### config.mk
export PLATFORM = asap7
export DESIGN_NAME = execution_controller
export DESIGN_NICKNAME = d
export VERILOG_FILES = /design/src/rtl/execution_controller_pkg.sv /design/src/rtl/execution_controller_button_sync_edge.sv /design/src/rtl/execution_controller.sv
export SDC_FILE = /design/constraint.sdc
export NUM_CORES = 1
export LEC_CHECK = 0
export ABC_CLOCK_PERIOD_IN_PS = 630
export BUFFER_PORTS_ARGS = -buffer_cell BUFx4_ASAP7_75t_R
export CORE_MARGIN = 2.5
export CORE_UTILIZATION = 45
export CORNER = TC
export DETAILED_ROUTE_END_ITERATION = 8
export PLACE_DENSITY = 0.66
export SYNTH_ARGS = -nofsm -noshare
export SYNTH_HDL_FRONTEND = slang
export SYNTH_SLANG_ARGS = --single-unit
### constraint.sdc
# times in ps, capacitances in fF
create_clock -name clock -period 630 [get_ports clock]
set_input_delay 189 -clock clock [delete_from_list [all_inputs] [get_ports clock]]
set_output_delay 189 -clock clock [all_outputs]
set_load 5 [all_outputs]
### src/rtl/execution_controller_pkg.sv
// Shared types and defaults for the execution controller slice.
package execution_controller_pkg;

   localparam int unsigned DEFAULT_QWIDTH      = 32;
   localparam int unsigned DEFAULT_SYNC_STAGES = 2;

   typedef enum logic [1:0] {
      STATE_RUN     = 2'd0,
      STATE_WAIT_IN = 2'd1,
      STATE_HALTED  = 2'd2
   } state_t;

endpackage

### src/rtl/execution_controller_button_sync_edge.sv
// Button synchroniser plus rising-edge detector: one pulse per press.
module button_sync_edge
   import execution_controller_pkg::*;
#(
   parameter int unsigned SYNC_STAGES = DEFAULT_SYNC_STAGES
) (
   input  logic clock,
   input  logic reset,
   input  logic Button,
   output logic btnRise_c
);

   logic [SYNC_STAGES-1:0] syncChain;
   logic                   prevSynced;

   if (SYNC_STAGES < 2) begin : gBadStages
      $error("button_sync_edge: SYNC_STAGES must be at least 2");
   end

   always_ff @(posedge clock) begin
      if (reset) begin
         syncChain  <= '0;
         prevSynced <= 1'b0;
      end else begin
         syncChain  <= {syncChain[SYNC_STAGES-2:0], Button};
         prevSynced <= syncChain[SYNC_STAGES-1];
      end
   end

   assign btnRise_c = syncChain[SYNC_STAGES-1] & ~prevSynced;

endmodule

### src/rtl/execution_controller.sv
// Commit-enable generator: input stall, terminal halt and instruction-count preemption timer.
module execution_controller
   import execution_controller_pkg::*;
#(
   parameter int unsigned QWIDTH      = DEFAULT_QWIDTH,
   parameter int unsigned SYNC_STAGES = DEFAULT_SYNC_STAGES
) (
   input  logic              clock,
   input  logic              reset,
   input  logic              Button,
   input  logic              EnableClock,
   input  logic              Halt,
   input  logic              setClock,
   input  logic              getInterruption,
   input  logic [QWIDTH-1:0] quantum,
   output logic              cpu_enable,
   output logic              irq_flag,
   output logic              waiting_input,
   output logic              halted
);

   state_t            state;
   state_t            nextState;
   logic              btnRise;
   logic [QWIDTH-1:0] counter;
   logic              armed;
   logic              expire;

   button_sync_edge #(
      .SYNC_STAGES(SYNC_STAGES)
   ) uButtonSync (
      .clock    (clock),
      .reset    (reset),
      .Button   (Button),
      .btnRise_c(btnRise)
   );

   always_ff @(posedge clock) begin
      if (reset) begin
         state <= STATE_RUN;
      end else begin
         state <= nextState;
      end
   end

   // Halt wins over a concurrent wait request; HALTED is left only by reset.
   always_comb begin
      nextState = state;
      case (state)
         STATE_RUN: begin
            if (Halt) begin
               nextState = STATE_HALTED;
            end else if (!EnableClock) begin
               nextState = STATE_WAIT_IN;
            end
         end
         STATE_WAIT_IN: begin
            if (btnRise) begin
               nextState = STATE_RUN;
            end
         end
         STATE_HALTED: nextState = STATE_HALTED;
         default:      nextState = STATE_RUN;
      endcase
   end

   always_comb begin
      cpu_enable    = 1'b0;
      waiting_input = (state == STATE_WAIT_IN);
      halted        = (state == STATE_HALTED);
      if (!reset) begin
         case (state)
            STATE_RUN:     cpu_enable = EnableClock & ~Halt;
            STATE_WAIT_IN: cpu_enable = btnRise;
            default:       cpu_enable = 1'b0;
         endcase
      end
   end

   // A reload in the same cycle suppresses the expiry.
   assign expire = armed & ~setClock & (counter == QWIDTH'(1));

   // Timer and flag only move on committed instructions.
   always_ff @(posedge clock) begin
      if (reset) begin
         counter  <= '0;
         armed    <= 1'b0;
         irq_flag <= 1'b0;
      end else if (cpu_enable) begin
         if (setClock) begin
            if (quantum != '0) begin
               counter <= quantum;
               armed   <= 1'b1;
            end else begin
               armed   <= 1'b0;
            end
         end else if (armed && (counter != '0)) begin
            counter <= counter - QWIDTH'(1);
            if (counter == QWIDTH'(1)) begin
               armed <= 1'b0;
            end
         end
         if (expire) begin
            irq_flag <= 1'b1;
         end else if (getInterruption) begin
            irq_flag <= 1'b0;
         end
      end
   end

endmodule
==> impl_metrics.xml, run 1 <==
<?xml version="1.0" encoding="UTF-8"?>
<metrics>
  <group name="route">
    <metric name="dr_total_vias" unit="">3041</metric>
    <metric name="dr.first_iter.drc_count" unit="">80</metric>
    <metric name="drt-total-wl" unit="um">898</metric>
    <metric name="m3_wirelength" unit="um">423</metric>
    <metric name="wl_m4" unit="um">69</metric>
    <metric name="dr_drc_count" unit="">0</metric>
    <metric name="ant_nets" unit="">0</metric>
    <metric name="ratio_of_routed_vias_to_standard_cells" unit="">7.36</metric>
    <metric name="m2_length" unit="um">354</metric>
    <metric name="drt-pass1-iter-count" unit="">2</metric>
    <metric name="route.detailed.wl_per_inst" unit="um">2.17</metric>
  </group>
  <group name="floorplan">
    <metric name="design.die.area" unit="sq um">213</metric>
    <metric name="num_rows" unit="">34</metric>
    <metric name="core-area" unit="sq um">87.7</metric>
    <metric name="ioPinCount" unit="">43</metric>
    <metric name="die_width" unit="um">14.6</metric>
    <metric name="initial_core_util" unit="">0.474</metric>
    <metric name="die_height" unit="um">14.6</metric>
  </group>
  <group name="worst_setup_path">
    <metric name="worst_path_most_repeated_cell" unit="">BUFx4_ASAP7_75t_R</metric>
    <metric name="critPathBufInv" unit="">3</metric>
    <metric name="crit_path_start" unit="">reset</metric>
    <metric name="cp-start-kind" unit="">primary input</metric>
    <metric name="critical_path.top_delay_family" unit="">buffers and inverters</metric>
    <metric name="path_cells" unit="">BUFx4 &gt; INVx1 &gt; AND2x2 &gt; OA21x2 &gt; BUFx4</metric>
    <metric name="critical_path.max_fanout" unit="">28</metric>
    <metric name="r2r_start" unit="">counter[0]</metric>
    <metric name="arrival_time_at_the_worst_endpoint" unit="ps">347</metric>
    <metric name="r2r-end" unit="">counter[3]</metric>
    <metric name="critPathRequiredTime" unit="ps">441</metric>
    <metric name="timing.setup.critical_path_class" unit="">in -&gt; out</metric>
    <metric name="critical_path.slowest_cell" unit="">BUFx4_ASAP7_75t_R</metric>
    <metric name="rr_worst_depth" unit="">6</metric>
    <metric name="critical-path-max-stage-delay" unit="ps">44</metric>
    <metric name="type_of_element_capturing_the_critical_path" unit="">output port</metric>
    <metric name="regToRegSetupSlack" unit="ps">161</metric>
    <metric name="critPathCapture" unit="">cpu_enable</metric>
    <metric name="path_depth" unit="">5</metric>
  </group>
  <group name="synth">
    <metric name="yosys_reg_bits" unit="">39</metric>
    <metric name="yosys_most_used_dff" unit="">DFFHQNx1_ASAP7_75t_R</metric>
    <metric name="synth_area" unit="sq um">41.6</metric>
    <metric name="synth_fp_nets" unit="">356</metric>
    <metric name="yosys_warnings" unit="">1</metric>
    <metric name="yosysSeqAreaShare" unit="">0.274</metric>
    <metric name="asyncSetResetFlopFracSynth" unit="">0</metric>
    <metric name="ys_types" unit="">36</metric>
    <metric name="syn_inst" unit="">317</metric>
    <metric name="postSynthAreaPerCell" unit="sq um">0.131</metric>
  </group>
  <group name="pwr">
    <metric name="power.leakage" unit="nW">41.2</metric>
    <metric name="worst_case_vdd_ir_drop" unit="uV">1320</metric>
    <metric name="total_power_divided_by_cell_area" unit="nW/um^2">4160</metric>
  </group>
  <group name="placed_design">
    <metric name="hpwl" unit="um">645</metric>
    <metric name="port-buffer-count" unit="">42</metric>
    <metric name="gp_routability_congestion" unit="">0.547</metric>
  </group>
  <group name="layout">
    <metric name="num_antenna_cells" unit="">0</metric>
    <metric name="layout-drive-gt1-share" unit="">0.400</metric>
    <metric name="flow.area_growth_from_synthesis" unit="%">11.4</metric>
    <metric name="nets_final" unit="">383</metric>
  </group>
  <group name="timing">
    <metric name="setup-tns-final" unit="ps">0</metric>
    <metric name="timing.hold.ws" unit="ps">48.7</metric>
    <metric name="timing_max_transition_violations_final" unit="">0</metric>
    <metric name="rsz0062_at_grt" unit="">false</metric>
    <metric name="clock_skew" unit="ps">5.43</metric>
    <metric name="timing.slew.headroom" unit="">0.532</metric>
    <metric name="max_clock_freq" unit="GHz">1.86</metric>
    <metric name="worst_slew_pin_slew" unit="ps">150</metric>
    <metric name="layout_worst_path_cycle_share" unit="">0.851</metric>
    <metric name="final_period_minus_worst_setup_slack" unit="ps">536</metric>
    <metric name="timing.final.setup_violations" unit="">0</metric>
    <metric name="final_hold_viol_count" unit="">0</metric>
  </group>
  <group name="clock_network">
    <metric name="ctsRootBufferMaster" unit="">BUFx2_ASAP7_75t_R</metric>
    <metric name="clkLatencyLatePin" unit="ps">54</metric>
    <metric name="cts_made_buffers" unit="">5</metric>
    <metric name="clkSlewWorstSetupHoldPaths" unit="ps">34</metric>
    <metric name="cts_setup_buffers" unit="">0</metric>
    <metric name="clock_sink_count" unit="">39</metric>
    <metric name="clock_tree.htree_level_count" unit="">2</metric>
    <metric name="ctsHoldBuffers" unit="">0</metric>
    <metric name="cts-root-to-sink-buffers" unit="">2</metric>
    <metric name="cts_tree" unit="">done</metric>
    <metric name="postCtsResizedCells" unit="">0</metric>
  </group>
  <group name="global_routing">
    <metric name="grt_first_pass_wirelength" unit="mm">1.42</metric>
    <metric name="gr-usage-all-layers" unit="">0.0508</metric>
    <metric name="global_route.overflow_total" unit="">0</metric>
    <metric name="grt_pass1_vias" unit="">2857</metric>
    <metric name="pin_count_of_the_biggest_net_entering_global_routing" unit="">44</metric>
  </group>
  <group name="flow_run">
    <metric name="max_cap_violations" unit="">0</metric>
  </group>
  <group name="worst_hold_path">
    <metric name="worst_hold_path_class" unit="">reg -&gt; reg</metric>
    <metric name="hold_path_depth" unit="">1</metric>
  </group>
  <group name="status">
    <metric name="run_status" unit="">completed</metric>
  </group>
</metrics>
final cells by class:
type                            count  area, sq um
Fill cell                         468         41.4
Multi-Input combinational cell    228         26.6
Sequential cell                    39         11.4
Timing Repair Buffer               46         4.64
Tap cell                           68         1.98
Inverter                           24         1.05
Clock buffer                        8        0.714
placed cells by master (no fill, tap or decap), types with 3 or more instances in the layout:
master                instances
AOI21x1_ASAP7_75t_R           6
OA211x2_ASAP7_75t_R          15
AND5x1_ASAP7_75t_R            5
BUFx4_ASAP7_75t_R            42
BUFx2_ASAP7_75t_R             7
AOI221x1_ASAP7_75t_R         14
AND4x1_ASAP7_75t_R           13
AOI211x1_ASAP7_75t_R          8
OAI21x1_ASAP7_75t_R           3
OA22x2_ASAP7_75t_R            5
OR4x1_ASAP7_75t_R             8
BUFx3_ASAP7_75t_R             4
AO32x1_ASAP7_75t_R            3
OA21x2_ASAP7_75t_R           19
AO21x1_ASAP7_75t_R            8
DFFHQNx1_ASAP7_75t_R         39
XOR2x2_ASAP7_75t_R            7
XNOR2x2_ASAP7_75t_R          11
INVx1_ASAP7_75t_R            24
OR2x2_ASAP7_75t_R             4
NAND2x1_ASAP7_75t_R          26
OR3x1_ASAP7_75t_R            12
NAND3x1_ASAP7_75t_R           3
AND2x2_ASAP7_75t_R           16
AND3x1_ASAP7_75t_R           19
NOR2x1_ASAP7_75t_R            9
power breakdown:
part | total, mW | internal [mW] | switching [mW]
clock network | 0.0421 | 0.0178 | 0.0243
registers | 0.0800 | 0.0765 | 0.00345
logic | 0.0706 | 0.0385 | 0.0321
total | 0.193 | 0.133 | 0.0598
flip-flops by register name, summed over array words and instances (netlist names):
signal,flops
armed,1
counter,32
irq_flag,1
state,2
uButtonSync.prevSynced,1
uButtonSync.syncChain,2
through the flow:
| step | instance area, sq um | std cells | power, mW | utilization | setup WS (ps) |
|---|---|---|---|---|---|
| after floorplan | 41.6 | 317 | 0.144 | - | 150 |
| after global placement | 45.6 | 405 | 0.154 | 0.520 | 95.1 |
| after detailed placement | 45.6 | 405 | 0.154 | 0.520 | 95.0 |
| after CTS | 46.3 | 413 | 0.193 | 0.528 | 94.1 |
| after global routing | 46.3 | 413 | 0.199 | 0.528 | 86.6 |
| final | 46.3 | 413 | 0.193 | 0.528 | 93.6 |
worst min-delay path by stage:
| stage | start | slack, ps | endpoint |
|---|---|---|---|
| after floorplan | uButtonSync.syncChain[0] | 49 | uButtonSync.syncChain[1] |
| after global placement | uButtonSync.syncChain[0] | 49 | uButtonSync.syncChain[1] |
| after detailed placement | uButtonSync.syncChain[0] | 50 | uButtonSync.syncChain[1] |
| after CTS | uButtonSync.syncChain[0] | 49 | uButtonSync.syncChain[1] |
| after global routing | uButtonSync.syncChain[0] | 51 | uButtonSync.syncChain[1] |
| final | uButtonSync.syncChain[0] | 49 | uButtonSync.syncChain[1] |
per-layer routing:
layer	track usage	vias up	share of wire
M1	-	1221	-
M2	0.113	1657	0.39
M3	0.0951	126	0.47
M4	0.0187	37	0.077
M5	0.0206	0	0.057
M6	0	0	0
M7	0	-	0
cell families (layout without fill, tap and decap cells):
kind of cell    after synthesis  in the layout  synth area share
compound gates               90             90             0.296
buf+inv                      50             78            0.0877
flops                        39             39             0.274
simple gates                120            120             0.274
xor+xnor                     18             18            0.0694
synth_stat cells, drive strengths merged (6+ instances only):
library cell | count | area, sq um
NAND2 | 26 | 2.27
AND4 | 14 | 1.44
INV | 24 | 1.05
AND2 | 17 | 1.55
OA211 | 15 | 1.75
AO21 | 8 | 0.700
XOR2 | 7 | 1.12
NOR2 | 10 | 0.933
OA21 | 19 | 1.94
AOI211 | 8 | 1.40
BUF | 26 | 2.60
XNOR2 | 11 | 1.76
AND3 | 19 | 1.66
DFFHQN | 39 | 11.4
OR3 | 12 | 1.05
OR4 | 8 | 0.816
AOI221 | 14 | 2.86
AOI21 | 6 | 0.700
worst register-to-register path: stages, from the launching register on:
cell and delay, ps:
DFFHQNx1_ASAP7_75t_R 83, AND4x1_ASAP7_75t_R 70, AND4x2_ASAP7_75t_R 83, NAND3x1_ASAP7_75t_R 23, AND2x4_ASAP7_75t_R 38, NOR2x2_ASAP7_75t_R 99, OA211x2_ASAP7_75t_R 61
Power figures use the tool's default switching activity.
==> inputs of run 2 (changes only) <==
Settings changed: CORE_MARGIN 2.5 to 0.5, SYNTH_HIERARCHICAL set to 1, SYNTH_MINIMUM_KEEP_SIZE set to 0.
==> run 2 against run 1 <==
  * First-iteration DRC count decreased by 2.5%
  * Synthesized cell count increased by 0.32%
  * Flip-flop and latch count unchanged
  * Clock power decreased by 13%
  * Critical path depth unchanged
  * Wire length decreased by 5.3%
  * Die area decreased by 47%
  * Synthesized area increased by 0.42%
  * Global-route usage increased by 4.4 points
  * Critical path type unchanged
  * Largest power group unchanged
  * Highest routed layer unchanged
==> impl_metrics.xml, run 2 <==
<?xml version="1.0" encoding="UTF-8"?>
<metrics>
  <group name="status">
    <metric name="run_status" unit="">completed</metric>
  </group>
  <group name="synth">
    <metric name="ys_types" unit="">38</metric>
    <metric name="synth_top_area_frac" unit="">0.272</metric>
    <metric name="syn_inst" unit="">318</metric>
    <metric name="yosys_warnings" unit="">33</metric>
    <metric name="yosys_most_used_dff" unit="">DFFHQNx1_ASAP7_75t_R</metric>
    <metric name="postSynthAreaPerCell" unit="sq um">0.131</metric>
    <metric name="ys_top_cells_by_count" unit="">DFFHQNx1_ASAP7_75t_R (39), INVx1_ASAP7_75t_R (27), NAND2x1_ASAP7_75t_R (26)</metric>
    <metric name="asyncSetResetFlopFracSynth" unit="">0</metric>
    <metric name="synth_area" unit="sq um">41.7</metric>
    <metric name="yosysSeqAreaShare" unit="">0.272</metric>
    <metric name="yosys-top-cells-area" unit="">DFFHQNx1_ASAP7_75t_R (27%), AOI221x1_ASAP7_75t_R (8.3%), NAND2x1_ASAP7_75t_R (5.4%), AND4x1_ASAP7_75t_R (4.6%), XNOR2x2_ASAP7_75t_R (4.6%)</metric>
    <metric name="synth_fp_nets" unit="">357</metric>
    <metric name="most_instantiated_library_cell_after_synthesis" unit="">DFFHQNx1_ASAP7_75t_R</metric>
    <metric name="netlist.top_cell.by_area" unit="">DFFHQNx1_ASAP7_75t_R</metric>
    <metric name="yosys_reg_bits" unit="">39</metric>
  </group>
  <group name="floorplan">
    <metric name="die_width" unit="um">10.6</metric>
    <metric name="core-area" unit="sq um">90.3</metric>
    <metric name="die_height" unit="um">10.6</metric>
    <metric name="initial_core_util" unit="">0.462</metric>
    <metric name="ioPinCount" unit="">43</metric>
    <metric name="num_rows" unit="">35</metric>
    <metric name="design.die.area" unit="sq um">113</metric>
  </group>
  <group name="placed_design">
    <metric name="post-place-cells" unit="">409</metric>
    <metric name="hpwl" unit="um">577</metric>
    <metric name="placed_cell_area" unit="sq um">46.0</metric>
    <metric name="gp_routability_congestion" unit="">0.561</metric>
    <metric name="port-buffer-count" unit="">42</metric>
  </group>
  <group name="layout">
    <metric name="filler_cell_count" unit="">472</metric>
    <metric name="nets_final" unit="">385</metric>
    <metric name="layout.cells.most_common" unit="">BUFx4_ASAP7_75t_R</metric>
    <metric name="layout-drive-gt1-share" unit="">0.386</metric>
    <metric name="flow.area_growth_from_synthesis" unit="%">11.7</metric>
    <metric name="largest_reg_flops" unit="">32</metric>
    <metric name="fin_util" unit="">0.516</metric>
    <metric name="area.sequential" unit="sq um">11.4</metric>
    <metric name="multiInputGateArea" unit="sq um">26.8</metric>
    <metric name="regMostFlops" unit="">counter</metric>
    <metric name="largestRegisters" unit="">counter x32, state x2, uButtonSync/syncChain x2</metric>
    <metric name="stdcell_area" unit="sq um">46.6</metric>
    <metric name="num_antenna_cells" unit="">0</metric>
    <metric name="final_cell_count_no_fill" unit="">417</metric>
    <metric name="final_cell_mix" unit="">BUFx4_ASAP7_75t_R (42), DFFHQNx1_ASAP7_75t_R (39), INVx1_ASAP7_75t_R (27), NAND2x1_ASAP7_75t_R (26), AND4x1_ASAP7_75t_R (19)</metric>
  </group>
  <group name="timing">
    <metric name="final_hold_viol_count" unit="">0</metric>
    <metric name="final_period_minus_worst_setup_slack" unit="ps">532</metric>
    <metric name="clock_skew" unit="ps">5.74</metric>
    <metric name="timing_max_transition_violations_final" unit="">0</metric>
    <metric name="max_clock_freq" unit="GHz">1.88</metric>
    <metric name="setup-tns-final" unit="ps">0</metric>
    <metric name="rsz0062_at_grt" unit="">false</metric>
    <metric name="timing.slew.headroom" unit="">0.593</metric>
    <metric name="layout_worst_path_cycle_share" unit="">0.844</metric>
    <metric name="worst_slew_pin_slew" unit="ps">130</metric>
    <metric name="timing.final.setup_violations" unit="">0</metric>
  </group>
  <group name="pwr">
    <metric name="total_power_divided_by_cell_area" unit="nW/um^2">4060</metric>
    <metric name="total_power" unit="uW">189</metric>
    <metric name="power.leakage" unit="nW">41.0</metric>
    <metric name="worst_case_vdd_ir_drop" unit="uV">1010</metric>
  </group>
  <group name="clock_network">
    <metric name="clock_tree.htree_level_count" unit="">2</metric>
    <metric name="ctsRootBufferMaster" unit="">BUFx2_ASAP7_75t_R</metric>
    <metric name="cts-root-to-sink-buffers" unit="">2</metric>
    <metric name="clkSlewWorstSetupHoldPaths" unit="ps">40</metric>
    <metric name="cts_tree" unit="">done</metric>
    <metric name="clock_sink_count" unit="">39</metric>
    <metric name="cts_setup_buffers" unit="">0</metric>
    <metric name="cts_made_buffers" unit="">5</metric>
    <metric name="clkLatencyLatePin" unit="ps">56</metric>
    <metric name="postCtsResizedCells" unit="">0</metric>
    <metric name="ctsHoldBuffers" unit="">0</metric>
  </group>
  <group name="worst_setup_path">
    <metric name="r2r_start" unit="">counter[0]</metric>
    <metric name="timing.setup.critical_path_class" unit="">in -&gt; out</metric>
    <metric name="crit_path_start" unit="">reset</metric>
    <metric name="critPathRequiredTime" unit="ps">441</metric>
    <metric name="type_of_element_capturing_the_critical_path" unit="">output port</metric>
    <metric name="cp-start-kind" unit="">primary input</metric>
    <metric name="critical_path.max_fanout" unit="">11</metric>
    <metric name="arrival_time_at_the_worst_endpoint" unit="ps">343</metric>
  </group>
  <group name="global_routing">
    <metric name="global_route.overflow_total" unit="">0</metric>
    <metric name="grt_first_pass_wirelength" unit="mm">1.37</metric>
    <metric name="pin_count_of_the_biggest_net_entering_global_routing" unit="">36</metric>
    <metric name="gr-usage-all-layers" unit="">0.0945</metric>
    <metric name="grt_pass1_vias" unit="">2977</metric>
  </group>
  <group name="route">
    <metric name="ratio_of_routed_vias_to_standard_cells" unit="">7.53</metric>
    <metric name="drt-pass1-iter-count" unit="">3</metric>
    <metric name="m3_wirelength" unit="um">431</metric>
    <metric name="drt-total-wl" unit="um">850</metric>
    <metric name="route.detailed.wl_per_inst" unit="um">2.04</metric>
    <metric name="wl_m4" unit="um">60</metric>
    <metric name="dr.first_iter.drc_count" unit="">78</metric>
    <metric name="dr_drc_count" unit="">0</metric>
    <metric name="dr_total_vias" unit="">3139</metric>
    <metric name="m2_length" unit="um">341</metric>
    <metric name="ant_nets" unit="">0</metric>
  </group>
  <group name="flow_run">
    <metric name="max_cap_violations" unit="">0</metric>
  </group>
  <group name="worst_hold_path">
    <metric name="worstHoldStart" unit="">uButtonSync/syncChain[0]</metric>
    <metric name="worst_hold_path_class" unit="">reg -&gt; reg</metric>
  </group>
</metrics>
run 2: layout make-up:
| class | instances | area share |
|---|---|---|
| Sequential cell | 39 | 0.244 |
| Clock inverter | 2 | 0.00313 |
| Inverter | 28 | 0.0266 |
| Timing Repair Buffer | 46 | 0.0994 |
| Multi-Input combinational cell | 226 | 0.574 |
| Clock buffer | 6 | 0.00938 |
| Tap cell | 70 | 0.0438 |
run 2: final timing paths:
kind	slack, ps	cells after the start	endpoint
setup / recovery	98	5	cpu_enable
hold / removal	49	1	uButtonSync/syncChain[1]
setup reg to reg	182	6	counter[4]
hold reg to reg	49	1	uButtonSync/syncChain[1]
run 2: per-layer routing:
metal / part of all wire / GRT usage
M7: 0 / 0
M6: 0 / 0
M5: 0.019 / 0.0169
M4: 0.071 / 0.0189
M3: 0.51 / 0.197
M2: 0.40 / 0.222
run 2: metrics by stage:
stage / hold WS [ps] / setup WS [ps]
2_1_floorplan: 47.7 / 154
3_3_place_gp: 49.9 / 101
3_5_place_dp: 50.8 / 98.9
4_1_cts: 49.4 / 98.8
5_1_grt: 51.6 / 93.0
6_report: 48.8 / 98.2
run 2: kinds of logic after synthesis:
family          after synthesis  share of synthesized area
compound gates               89                      0.289
xor+xnor                     17                     0.0653
buf+inv                      53                     0.0866
flops                        39                      0.272
simple gates                120                      0.287
run 2: power breakdown:
| group | leakage [nW] | total [mW] | internal, mW | switching (mW) |
|---|---|---|---|---|
| combinational | 31.9 | 0.0722 | 0.0389 | 0.0332 |
| sequential | 8.62 | 0.0801 | 0.0766 | 0.00353 |
| clock | 0.563 | 0.0368 | 0.0110 | 0.0258 |
| total | 41.0 | 0.189 | 0.127 | 0.0626 |
run 2: critical path, cell delays in order:
cell and delay (ps):
BUFx4_ASAP7_75t_R 23, INVx1_ASAP7_75t_R 38, AND2x2_ASAP7_75t_R 36, OA21x2_ASAP7_75t_R 25, BUFx4_ASAP7_75t_R 30
==> inputs of run 3 (changes only) <==
Settings changed: ABC_CLOCK_PERIOD_IN_PS 630 to 460, PLACE_DENSITY 0.66 to 0.69.
Clock period 630 ps to 460 ps, I/O delays scaled along.
==> run 3 against run 2 <==
  * Final area increased by 0.91%
  * Critical path type unchanged
  * Count of clock-buffer cells in the layout unchanged
  * Final cell count increased by 0.96%
  * Sequential share of layout area decreased by 0.22 points
  * Worst setup slack got worse by 37 ps
  * Via count increased by 2.5%
  * Largest power group unchanged
  * Wire length decreased by 1.4%
  * Critical endpoint unchanged
  * Critical path depth unchanged
  * Clock power increased by 27%
  * Clock skew decreased by 0.47 ps
  * Flip-flop and latch count unchanged
==> impl_metrics.xml, run 3 (synthesized netlist as in run 2, its figures left out) <==
<?xml version="1.0" encoding="UTF-8"?>
<metrics>
  <group name="layout">
    <metric name="largestRegisters" unit="">counter x32, state x2, uButtonSync/syncChain x2</metric>
    <metric name="regMostFlops" unit="">counter</metric>
    <metric name="layout.cells.most_common" unit="">BUFx4_ASAP7_75t_R</metric>
    <metric name="layout-drive-gt1-share" unit="">0.393</metric>
    <metric name="largest_reg_flops" unit="">32</metric>
    <metric name="final_cell_mix" unit="">BUFx4_ASAP7_75t_R (42), DFFHQNx1_ASAP7_75t_R (39), INVx1_ASAP7_75t_R (27), NAND2x1_ASAP7_75t_R (26), AND4x1_ASAP7_75t_R (19)</metric>
    <metric name="num_antenna_cells" unit="">0</metric>
    <metric name="nets_final" unit="">390</metric>
    <metric name="flow.area_growth_from_synthesis" unit="%">12.7</metric>
  </group>
  <group name="timing">
    <metric name="timing.final.setup_violations" unit="">0</metric>
    <metric name="worst_slew_pin_slew" unit="ps">113</metric>
    <metric name="timing.hold.ws" unit="ps">49.3</metric>
    <metric name="final_period_minus_worst_setup_slack" unit="ps">399</metric>
    <metric name="timing.final.ws_setup" unit="ps">60.8</metric>
    <metric name="rsz0062_at_grt" unit="">false</metric>
    <metric name="clock_skew" unit="ps">5.28</metric>
    <metric name="timing_max_transition_violations_final" unit="">0</metric>
    <metric name="layout_worst_path_cycle_share" unit="">0.868</metric>
    <metric name="setup-tns-final" unit="ps">0</metric>
    <metric name="max_clock_freq" unit="GHz">2.51</metric>
    <metric name="final_hold_viol_count" unit="">0</metric>
    <metric name="timing.slew.headroom" unit="">0.647</metric>
  </group>
  <group name="flow_run">
    <metric name="max_cap_violations" unit="">0</metric>
  </group>
  <group name="clock_network">
    <metric name="clkSlewWorstSetupHoldPaths" unit="ps">36</metric>
    <metric name="clock_tree.htree_level_count" unit="">2</metric>
    <metric name="postCtsResizedCells" unit="">0</metric>
    <metric name="ctsRootBufferMaster" unit="">BUFx2_ASAP7_75t_R</metric>
    <metric name="cts_tree" unit="">done</metric>
    <metric name="clock_sink_count" unit="">39</metric>
    <metric name="cts_made_buffers" unit="">5</metric>
    <metric name="ctsHoldBuffers" unit="">0</metric>
    <metric name="cts_setup_buffers" unit="">0</metric>
    <metric name="clkLatencyLatePin" unit="ps">53</metric>
    <metric name="cts-root-to-sink-buffers" unit="">2</metric>
  </group>
  <group name="route">
    <metric name="ratio_of_routed_vias_to_standard_cells" unit="">7.65</metric>
    <metric name="wl_m4" unit="um">66</metric>
    <metric name="dr_drc_count" unit="">0</metric>
    <metric name="drt-pass1-iter-count" unit="">6</metric>
    <metric name="route.detailed.wl_per_inst" unit="um">1.99</metric>
    <metric name="dr.first_iter.drc_count" unit="">34</metric>
    <metric name="m3_wirelength" unit="um">422</metric>
    <metric name="m2_length" unit="um">329</metric>
    <metric name="drt-total-wl" unit="um">838</metric>
    <metric name="ant_nets" unit="">0</metric>
    <metric name="dr_total_vias" unit="">3219</metric>
  </group>
  <group name="placed_design">
    <metric name="hpwl" unit="um">590</metric>
    <metric name="port-buffer-count" unit="">42</metric>
    <metric name="gp_routability_congestion" unit="">0.558</metric>
    <metric name="dp_worst_setup_slack" unit="ps">21.6</metric>
  </group>
  <group name="floorplan">
    <metric name="initial_core_util" unit="">0.462</metric>
    <metric name="core-area" unit="sq um">90.3</metric>
    <metric name="num_rows" unit="">35</metric>
    <metric name="die_height" unit="um">10.6</metric>
    <metric name="ioPinCount" unit="">43</metric>
    <metric name="die_width" unit="um">10.6</metric>
    <metric name="design.die.area" unit="sq um">113</metric>
  </group>
  <group name="worst_setup_path">
    <metric name="arrival_time_at_the_worst_endpoint" unit="ps">261</metric>
    <metric name="critical-path-max-stage-delay" unit="ps">31</metric>
    <metric name="critPathBufInv" unit="">3</metric>
    <metric name="r2r-end" unit="">counter[8]</metric>
    <metric name="worst_path_most_repeated_cell" unit="">BUFx4_ASAP7_75t_R</metric>
    <metric name="rr_worst_depth" unit="">7</metric>
    <metric name="critPathCapture" unit="">cpu_enable</metric>
    <metric name="crit_path_start" unit="">Halt</metric>
    <metric name="critical_path.top_delay_family" unit="">buffers and inverters</metric>
    <metric name="critical_path.max_fanout" unit="">3</metric>
    <metric name="r2r_start" unit="">counter[6]</metric>
    <metric name="path_cells" unit="">BUFx4 &gt; INVx1 &gt; AND3x1 &gt; OA21x2 &gt; BUFx4</metric>
    <metric name="critical_path.slowest_cell" unit="">BUFx4_ASAP7_75t_R</metric>
    <metric name="path_depth" unit="">5</metric>
    <metric name="timing.setup.critical_path_class" unit="">in -&gt; out</metric>
    <metric name="regToRegSetupSlack" unit="ps">62</metric>
    <metric name="cp-start-kind" unit="">primary input</metric>
    <metric name="type_of_element_capturing_the_critical_path" unit="">output port</metric>
    <metric name="critPathRequiredTime" unit="ps">322</metric>
  </group>
  <group name="worst_hold_path">
    <metric name="worst_hold_path_class" unit="">reg -&gt; reg</metric>
  </group>
  <group name="global_routing">
    <metric name="grt_first_pass_wirelength" unit="mm">1.37</metric>
    <metric name="grt_pass1_vias" unit="">3001</metric>
    <metric name="global_route.overflow_total" unit="">0</metric>
    <metric name="gr-usage-all-layers" unit="">0.0935</metric>
    <metric name="pin_count_of_the_biggest_net_entering_global_routing" unit="">33</metric>
  </group>
  <group name="pwr">
    <metric name="total_power" unit="uW">257</metric>
    <metric name="power.leakage" unit="nW">41.9</metric>
    <metric name="worst_case_vdd_ir_drop" unit="uV">1340</metric>
    <metric name="total_power_divided_by_cell_area" unit="nW/um^2">5450</metric>
  </group>
  <group name="status">
    <metric name="run_status" unit="">completed</metric>
  </group>
</metrics>
-- run 3: changes by cell type in the layout (fill, tap and decap cells not counted), sizes merged --
| cell | previous run | this run |
|---|---|---|
| BUF | 52 | 57 |
| INV | 30 | 29 |
-- run 3: report_power, final --
| part | internal (mW) | switching [mW] |
|---|---|---|
| sequential | 0.105 | 0.00478 |
| combinational | 0.0542 | 0.0458 |
| clock | 0.0142 | 0.0326 |
| total | 0.173 | 0.0832 |
-- run 3: area by class of cell --
type                    count  area (sq um)
flip-flops and latches     39          11.4
fillers                   448          43.3
clock inverters             1        0.0729
clock buffers               6         0.437
inverters                  28          1.24
repair buffers             51          5.13
well taps                  70          2.04
multi-input cells         226          26.8
-- run 3: per-layer routing --
| layer | vias up | part of all wire | GRT usage |
|---|---|---|---|
| M1 | 1247 | - | - |
| M3 | 186 | 0.50 | 0.198 |
| M4 | 29 | 0.079 | 0.0218 |
| M7 | - | 0 | 0 |
| M5 | 0 | 0.023 | 0.0158 |
| M6 | 0 | 0 | 0 |
| M2 | 1757 | 0.39 | 0.215 |
-- run 3: worst min-delay path by stage --
stage / startpoint / to / slack, ps / cells after the start
global route: uButtonSync/syncChain[0] / uButtonSync/syncChain[1] / 52 / 1
floorplan: uButtonSync/syncChain[0] / uButtonSync/syncChain[1] / 48 / 1
finish: uButtonSync/syncChain[0] / uButtonSync/syncChain[1] / 49 / 1
detailed placement: uButtonSync/syncChain[0] / uButtonSync/syncChain[1] / 50 / 1
CTS: uButtonSync/syncChain[0] / uButtonSync/syncChain[1] / 50 / 1
global placement: uButtonSync/syncChain[0] / uButtonSync/syncChain[1] / 50 / 1
-- run 3: metrics by stage --
step / instances / area [sq um] / util
after floorplan: 318 / 41.7 / -
after global placement: 414 / 46.5 / 0.515
after detailed placement: 414 / 46.5 / 0.515
after CTS: 421 / 47.0 / 0.521
after global routing: 421 / 47.0 / 0.521
final: 421 / 47.0 / 0.521
-- run 3: worst register-to-register path: stages, from the launching register on --
cell and delay [ps]:
DFFHQNx1_ASAP7_75t_R 77, AND4x1_ASAP7_75t_R 60, AND5x2_ASAP7_75t_R 72, NAND3x1_ASAP7_75t_R 19
AND2x4_ASAP7_75t_R 41, NOR2x2_ASAP7_75t_R 62, BUFx3_ASAP7_75t_R 44, AOI221x1_ASAP7_75t_R 22
